[config.mk]
export PLATFORM = ihp-sg13g2
export DESIGN_NAME = seq_alu
export DESIGN_NICKNAME = d
export VERILOG_FILES = /design/src/rtl/seq_alu.sv
export SDC_FILE = /design/constraint.sdc
export NUM_CORES = 1
export LEC_CHECK = 0
export ABC_AREA = 1
export BUFFER_PORTS_ARGS = -buffer_cell sg13g2_buf_4
export CORE_AREA = 20 20 186 189
export CTS_CLUSTER_SIZE = 8
export DETAILED_ROUTE_END_ITERATION = 7
export DIE_AREA = 0 0 206 209
export PLACE_DENSITY_LB_ADDON = 0.25
export SLEW_MARGIN = 20
export SYNTH_ARGS = -nofsm -noshare
export SYNTH_HDL_FRONTEND = slang
export SYNTH_SLANG_ARGS = --single-unit
[constraint.sdc]
create_clock -name clk -period 4.34 [get_ports clk]
set_input_delay 0.434 -clock clk [delete_from_list [all_inputs] [get_ports clk]]
set_output_delay 0.434 -clock clk [all_outputs]
set_load 0.005 [all_outputs]
[src/rtl/seq_alu.sv]
// Multi-cycle execute unit: single-cycle logic/arith ops, iterative one-bit-per-clock shifts,
// valid/ready on both sides. Define SEQ_ALU_OVF_EN to add the signed-overflow output ovf.
module seq_alu #(
    parameter int unsigned WIDTH   = 32,
    parameter int unsigned SHAMT_W = 5
) (
    input  logic               clk,
    input  logic               reset,
    input  logic [3:0]         ALU,
    input  logic [WIDTH-1:0]   A,
    input  logic [WIDTH-1:0]   B,
    input  logic [SHAMT_W-1:0] shamt,
    input  logic               in_valid,
    output logic               in_ready,
    output logic [WIDTH-1:0]   result,
    output logic               zero,
    output logic               bad_op,
`ifdef SEQ_ALU_OVF_EN
    output logic               ovf,
`endif
    output logic               out_valid,
    input  logic               out_ready
);

    typedef enum logic [1:0] {
        IDLE,
        SHIFT,
        DONE
    } state_t;

    state_t             state_q;
    logic [WIDTH-1:0]   result_q;
    logic               bad_q;
    logic [SHAMT_W-1:0] cnt_q;
    logic               left_q;

    logic [WIDTH-1:0]   op_res;
    logic               op_bad;
    logic               is_sll;
    logic               is_shift;
    logic [WIDTH-1:0]   first_shift;
    logic [WIDTH-1:0]   sum;
    logic [WIDTH-1:0]   diff;

    assign sum         = A + B;
    assign diff        = A - B;
    assign is_sll      = (ALU == 4'b0100);
    assign is_shift    = is_sll || (ALU == 4'b0101);
    assign first_shift = is_sll ? (B << 1) : (B >> 1);

    always_comb begin
        op_res = '0;
        op_bad = 1'b0;
        case (ALU)
            4'b0000: op_res = A & B;
            4'b0001: op_res = A | B;
            4'b0010: op_res = sum;
            4'b0011: op_res = A;
            4'b0100: op_res = B;
            4'b0101: op_res = B;
            4'b0110: op_res = diff;
            4'b0111: op_res = {{(WIDTH-1){1'b0}}, ($signed(A) < $signed(B))};
            4'b1100: op_res = ~(A | B);
            default: op_bad = 1'b1;
        endcase
    end

`ifdef SEQ_ALU_OVF_EN
    logic op_ovf;
    logic ovf_q;

    always_comb begin
        op_ovf = 1'b0;
        if (ALU == 4'b0010)
            op_ovf = (A[WIDTH-1] == B[WIDTH-1]) && (sum[WIDTH-1] != A[WIDTH-1]);
        else if (ALU == 4'b0110)
            op_ovf = (A[WIDTH-1] != B[WIDTH-1]) && (diff[WIDTH-1] != A[WIDTH-1]);
    end

    always_ff @(posedge clk) begin
        if (reset)
            ovf_q <= 1'b0;
        else if (state_q == IDLE && in_valid)
            ovf_q <= op_ovf;
    end

    assign ovf = ovf_q;
`endif

    // The first shift step is taken on the accept edge so a shift of N finishes in N cycles.
    always_ff @(posedge clk) begin
        if (reset) begin
            state_q  <= IDLE;
            result_q <= '0;
            bad_q    <= 1'b0;
            cnt_q    <= '0;
            left_q   <= 1'b0;
        end else begin
            case (state_q)
                IDLE: begin
                    if (in_valid) begin
                        bad_q  <= op_bad;
                        left_q <= is_sll;
                        if (is_shift && shamt != '0) begin
                            result_q <= first_shift;
                            cnt_q    <= shamt - SHAMT_W'(1);
                            state_q  <= (shamt == SHAMT_W'(1)) ? DONE : SHIFT;
                        end else begin
                            result_q <= op_res;
                            state_q  <= DONE;
                        end
                    end
                end
                SHIFT: begin
                    result_q <= left_q ? (result_q << 1) : (result_q >> 1);
                    cnt_q    <= cnt_q - SHAMT_W'(1);
                    if (cnt_q == SHAMT_W'(1))
                        state_q <= DONE;
                end
                DONE: begin
                    if (out_ready)
                        state_q <= IDLE;
                end
                default: state_q <= IDLE;
            endcase
        end
    end

    assign in_ready  = (state_q == IDLE);
    assign out_valid = (state_q == DONE);
    assign result    = result_q;
    assign zero      = (result_q == '0);
    assign bad_op    = bad_q;

endmodule

==> flow_summary.yaml, run 1 <==
run_status:
  status: "finished clean"
route:
  wl_metal3_um: 17500
  firstDrtPassIters: 5
  wl_metal2_um: 16300
  ant_nets: 0
  via_per_inst: 6.32
  wl_um: 36200
  routedWlPerCell_um: 24.6
  drc: 0
  drtIter0Drc: 655
  vias: 9296
  wl_metal4_um: 2340
yosys:
  synth.cell_area_um2: 13300
  avgSynthCellArea_um2: 10.1
  ys.flop_type: "dfrbpq_1"
  yosysWarnings: 1
  ys_seq_area_share_pct: 15.1
  postSynthCellCount: 1321
  ys_types: 36
  ys_seq_elements: 41
pwr:
  pwr-share-seq_pct: 38.1
  p_comb_share_pct: 49.3
  p_sw_share_pct: 38.8
  intPower_w: 0.00127
  ir_worst_vdd_uv: 2810
  power_leakage_nw: 839
  pwr-share-clk_pct: 12.6
  switching_power_w: 0.000808
  p_per_area_nw_per_um2: 141
sta:
  rsz0062_at_grt: "no"
  fin_crit_ns: 2.94
  drv_fanout: 0
  fin_skew_ns: 0.00404
  fmax_mhz: 340
  fin_setup_tns_ns: 0
  slew_violations: 0
  period_share_pct: 67.9
  final-setup-viol-count: 0
  tightest_slew_ns: 0.532
  relSlewSlack_pct: 78.8
  hold_viol: 0
floorplan:
  initial_core_util_pct: 48.4
  die_w_um: 206
  num_rows: 44
  core_um2: 27500
  die_area_um2: 43100
  boundaryPins: 113
  taps: 0
  die_h_um: 209
setup_path:
  cp_slowest_stage_delay_ns: 0.17
  worstSetupEndpointType: "flop"
  cp_max_fo: 6
  path_class: "in -> reg"
  worstPathArrival_ns: 3.00
  required_ns: 4.39
  cp_slowest_cell: "xnor2_1"
  cp-start-kind: "input pin"
worst_hold_path:
  hold_class: "reg -> reg"
global_route:
  grt.overflow.total: 0
  grt_pass1_vias: 9114
  antenna_found_initial: 0
  grtUsageTotal_pct: 11.0
  grt_max_degree: 9
  grt_pass1_wl_um: 56800
clock_tree:
  clkSinkCount: 41
  cts_hold_buf: 0
  clockBufferDepth: 2
  cts_setup_buffers: 0
  clkLatencyLatePin_ns: 0.18
  clockRootBuffer: "buf_8"
  cts.clk_slew.worst_paths_ns: 0.03
  htreeDepth: 3
  cts_resized: 0
  cts_buffers: 9
  cts_tree: "built"
place:
  place.gp.congestion: 0.522
  dp.cells: 1454
  hpwlAfterDp_um: 30400
  numPortBuffers: 112
cells_and_area:
  final_cells: 1470
  antenna_cells: 0
  final_layout_size_suffix_gt1_share_pct: 12.1
  areaGrowthSynthToFinish_pct: 11.1
  layout.nets: 1542
run:
  drv_cap: 0
-- cell type report --
type | count | area [um^2]
fillers | 1794 | 12700
multi-input cells | 1018 | 9160
repair buffers | 187 | 2170
flip-flops and latches | 41 | 2010
inverters | 167 | 925
tie cells | 41 | 298
clock buffers | 9 | 212
clock inverters | 7 | 38.1
-- worst max-delay path, delay by kind of cell --
kind	cells	cell delay, ns
AO/OA/AOI/OAI	4	0.35
XOR/XNOR	1	0.17
buffers and inverters	1	0.08
AND/OR/NAND/NOR	23	1.97
-- cells in the mapped netlist (3+ instances only) --
| library cell | count | share of area (%) |
|---|---|---|
| nand4_1 | 18 | 1.5 |
| nor2_1 | 161 | 8.8 |
| buf_4 | 4 | 0.44 |
| a21oi_1 | 155 | 11 |
| nand2_2 | 47 | 3.8 |
| inv_1 | 162 | 6.6 |
| a22oi_1 | 57 | 4.6 |
| and2_1 | 6 | 0.41 |
| nand3_1 | 66 | 4.5 |
| nor4_1 | 16 | 1.3 |
| dfrbpq_1 | 41 | 15 |
| xnor2_1 | 12 | 1.3 |
| o21ai_1 | 126 | 8.6 |
| nor2b_1 | 6 | 0.41 |
| a221oi_1 | 37 | 4.0 |
| inv_2 | 3 | 0.16 |
| nand2b_1 | 16 | 1.1 |
| and4_1 | 4 | 0.44 |
| buf_1 | 57 | 3.1 |
| a21o_1 | 8 | 0.76 |
| buf_8 | 32 | 5.7 |
| nor3_1 | 11 | 0.75 |
| nand2_1 | 250 | 14 |
| mux2_1 | 3 | 0.41 |
| nand3b_1 | 9 | 0.86 |
-- state kept, by name, indices dropped and copies added (netlist names) --
register and cells:
bad_op 1, cnt_q 5, state_q 2, result 32
left_q 1
-- per-stage QoR --
step | worst slack (ns) | cell area (um^2) | power [W] | hold WS, ns | utilization, %
floorplan | 1.73 | 13600 | 0.00145 | 0.281 | -
global placement | 1.39 | 14600 | 0.00180 | 0.307 | 52.9
detailed placement | 1.30 | 14600 | 0.00181 | 0.309 | 52.9
CTS | 1.49 | 14800 | 0.00208 | 0.318 | 53.8
global route | 1.13 | 14800 | 0.00223 | 0.364 | 53.8
finish | 1.40 | 14800 | 0.00208 | 0.315 | 53.8
-- final timing paths --
kind / start / end / slack, ns / cells after the start
setup / recovery: B[1] / result[0] / 1.40 / 29
hold / removal: cnt_q[1] / cnt_q[1] / 0.32 / 2
setup reg to reg: state_q[0] / result[20] / 2.69 / 7
hold reg to reg: cnt_q[1] / cnt_q[1] / 0.32 / 2
-- power by group through the flow --
stage / Combinational (W) / Clock, W / Sequential (W)
after floorplan: 0.000685 / 0 / 0.000768
after global placement: 0.00100 / 0 / 0.000798
after detailed placement: 0.00102 / 0 / 0.000798
after CTS: 0.00102 / 0.000267 / 0.000795
after global routing: 0.00114 / 0.000280 / 0.000809
final: 0.00103 / 0.000263 / 0.000793
-- cell usage in the layout (no fill, tap or decap), drive strengths merged --
cell / n
o21ai: 126
nand2: 297
or2: 1
nand3: 66
or3: 1
nand4: 18
buf: 196
dfrbpq: 41
xor2: 1
a221oi: 37
tiehi: 41
a21oi: 156
and4: 4
a21o: 8
nor3: 11
a22oi: 57
nor2b: 6
and2: 6
nor4: 16
inv: 174
nand2b: 17
xnor2: 12
nand3b: 9
mux2: 4
nor2: 163
and3: 2
-- logic make-up (layout without fill, tap and decap cells) --
logic type	after synthesis	count (layout)	share of synthesized area (%)
buf+inv	261	370	16.2
simple gates	617	617	38.0
mux	4	4	0.558
compound gates	384	384	28.7
flops	41	41	15.1
other cells	1	41	0.0544
xor+xnor	13	13	1.42
-- metal layers --
metal	GRT usage [%]	share of wire, %
Metal4	0.255	6.5
Metal2	25.3	45
Metal5	0	0.066
Metal3	19.2	48
No activity file was read; power rests on OpenSTA's default activity.
==> run 2: changes to the inputs <==
--- a/config.mk
+++ b/config.mk
@@ -5,12 +5,12 @@
 export SDC_FILE = /design/constraint.sdc
 export NUM_CORES = 1
 export LEC_CHECK = 0
-export ABC_AREA = 1
+export ABC_AREA = 0
 export BUFFER_PORTS_ARGS = -buffer_cell sg13g2_buf_4
-export CORE_AREA = 20 20 186 189
+export CORE_AREA = 20 20 193 196
 export CTS_CLUSTER_SIZE = 8
 export DETAILED_ROUTE_END_ITERATION = 7
-export DIE_AREA = 0 0 206 209
+export DIE_AREA = 0 0 213 216
 export PLACE_DENSITY_LB_ADDON = 0.25
 export SLEW_MARGIN = 20
 export SYNTH_ARGS = -nofsm -noshare
==> constraint.sdc (replaced) <==
create_clock -name clk -period 2.4 [get_ports clk]
set_input_delay 0.24 -clock clk [delete_from_list [all_inputs] [get_ports clk]]
set_output_delay 0.24 -clock clk [all_outputs]
set_load 0.005 [all_outputs]
==> flow_summary.yaml, run 2 <==
setup_path:
  reg2reg_to: "result[28]"
  cp_max_fo: 7
  path_class: "in -> reg"
  cpMostUsedCell: "o21ai_1"
  r2r_cells: 11
  critPathTopFamily: "compound AO/OA/AOI/OAI gates"
  r2r_start: "state_q[0]"
  path_cells: "buf_4 > nor2b_1 > a221oi_1 > a221oi_1 > o21ai_1 > buf_1 > o21ai_1 > o21ai_1 > nand2b_2 > a21oi_1 > o21ai_1 > and3_1 > o21ai_1 > a221oi_1"
  required_ns: 2.42
  reg2reg_slack_ns: 0.63
  cp_slowest_cell: "a221oi_1"
  worstPathArrival_ns: 2.22
  cp-start-kind: "input pin"
  worstSetupEndpointType: "flop"
  cp_slowest_stage_delay_ns: 0.35
  worst-path-buf-inv: 2
global_route:
  antenna_found_initial: 0
  grt_pass1_vias: 9753
  grt_max_degree: 9
  grt_pass1_wl_um: 65600
  grt.overflow.total: 0
  metal2_usage_pct: 28.2
  use_metal4_pct: 0.340
  grtUsageTotal_pct: 12.1
  grt_use_metal3_pct: 20.5
  busiest_layer: "Metal2"
route:
  drtIter0Drc: 919
  via_per_inst: 6.84
  wl_metal3_um: 20700
  routedWlPerCell_um: 29.1
  drc: 0
  wl_um: 43200
  vias: 10100
  wl_metal4_um: 3120
  wl_metal2_um: 19200
  firstDrtPassIters: 5
  ant_nets: 0
cells_and_area:
  final.fill_count: 1854
  final_util_pct: 55.8
  largest_reg_flops: 32
  antenna_cells: 0
  layout.nets: 1555
  final_layout_size_suffix_gt1_share_pct: 9.98
  areaGrowthSynthToFinish_pct: 13.3
  final_cell_mix: "o21ai_1, nor2_1, a21oi_1, buf_1, buf_4"
  layout.cells.most_common: "o21ai_1"
sta:
  final-setup-viol-count: 0
  fin_crit_ns: 2.20
  tightest_slew_ns: 0.656
  fin_setup_tns_ns: 0
  rsz0062_at_grt: "no"
  drv_fanout: 0
  slew_violations: 0
  relSlewSlack_pct: 73.8
  fin_skew_ns: 0.00440
  hold_viol: 0
  period_share_pct: 91.8
  fmax_mhz: 454
clock_tree:
  cts.clk_slew.worst_paths_ns: 0.03
  cts_buffers: 9
  cts_hold_buf: 0
  clkLatencyLatePin_ns: 0.18
  clockRootBuffer: "buf_8"
  clkSinkCount: 41
  cts_tree: "built"
  cts_setup_buffers: 0
  htreeDepth: 3
  cts_resized: 0
  clockBufferDepth: 2
floorplan:
  initial_core_util_pct: 49.3
  core_um2: 29400
  die_area_um2: 46000
  boundaryPins: 113
  die_w_um: 213
  taps: 0
  num_rows: 45
  die_h_um: 216
run_status:
  status: "finished clean"
pwr:
  ir_worst_vdd_uv: 3470
  p_per_area_nw_per_um2: 159
  power_w: 0.00261
  power_leakage_nw: 870
yosys:
  synth.cell_area_um2: 14500
  yosysMostFrequentCell: "o21ai_1"
  synth_commonest_cells: "o21ai_1, nor2_1, a21oi_1"
  ys.flop_type: "dfrbpq_1"
  ys_seq_area_share_pct: 13.9
  yosysTopAreaCellShare_pct: 13.9
  synth_area_leaders: "dfrbpq_1, o21ai_1, a21oi_1"
  yosysTopAreaCell: "dfrbpq_1"
  ys_types: 41
  avgSynthCellArea_um2: 11.1
  yosysWarnings: 1
  ys_seq_elements: 41
  postSynthCellCount: 1306
worst_hold_path:
  min_to: "bad_op"
  hold_class: "in -> reg"
  holdPathStages: 2
  hold_start: "reset"
place:
  place.gp.congestion: 0.525
  numPortBuffers: 112
  hpwlAfterDp_um: 35400
run:
  drv_cap: 0
==> run 2: cell types whose count changed in the layout (fill, tap and decap cells not counted), sizes merged, moves of 24 or more <==
cell	previous run	this run
a221oi	37	65
xnor2	12	50
xor2	1	28
mux2	4	41
nand2	297	102
o21ai	126	178
nand2b	17	41
buf	196	263
inv	174	66
==> run 2: worst max path at each step <==
stage | from | end | slack, ns | cells past startpoint
after global placement | A[3] | result[23] | 0.13 | 14
final | A[3] | result[23] | 0.20 | 14
after global routing | A[3] | result[23] | 0.08 | 14
after detailed placement | A[3] | result[23] | 0.07 | 14
after floorplan | B[2] | result[31] | 0.42 | 14
after CTS | A[3] | result[23] | 0.26 | 14
==> run 2: metal layers <==
metal / share of wire, % / vias up
Metal1: - / 4993
Metal5: 0.29 / -
Metal2: 44 / 4644
Metal3: 48 / 501
Metal4: 7.2 / 9
==> run 2: final cells by class <==
cell class | count | area (um^2) | share of cell area [%]
Clock buffer | 9 | 212 | 1.29
Clock inverter | 7 | 38.1 | 0.232
Inverter | 59 | 343 | 2.09
Multi-Input combinational cell | 1072 | 10800 | 65.9
Sequential cell | 41 | 2010 | 12.2
Tie cell | 41 | 298 | 1.81
Timing Repair Buffer | 254 | 2690 | 16.4
==> run 2: cells by family after synthesis <==
logic type	share of synthesized area [%]
AO/OA/AOI/OAI	32.4
XOR/XNOR	7.82
buffers and inverters	11.4
flip-flops	13.9
multiplexers	5.15
other	0.0501
AND/OR/NAND/NOR	29.3
==> run 2: per-stage QoR <==
| stage | hold WS [ns] | cell area, um^2 | setup slack, ns | cells |
|---|---|---|---|---|
| floorplan | 0.281 | 14800 | 0.420 | 1346 |
| global placement | 0.285 | 16200 | 0.130 | 1467 |
| detailed placement | 0.293 | 16200 | 0.0750 | 1467 |
| CTS | 0.203 | 16400 | 0.257 | 1483 |
| global route | 0.196 | 16400 | 0.0757 | 1483 |
| finish | 0.216 | 16400 | 0.196 | 1483 |
==> run 2: worst reg2reg max path, stage by stage (launching register included) <==
cell	delay (ns)
dfrbpq_1	0.20
buf_1	0.23
inv_1	0.15
nor2_1	0.15
buf_1	0.20
buf_1	0.16
buf_1	0.15
nor3_1	0.07
o21ai_1	0.05
a221oi_1	0.06
nor3_1	0.13
a21o_1	0.09
==> run 2: report_power, final <==
group          internal, W  switching (W)
clock             0.000284       0.000197
combinational     0.000452       0.000641
sequential        0.000985      0.0000471
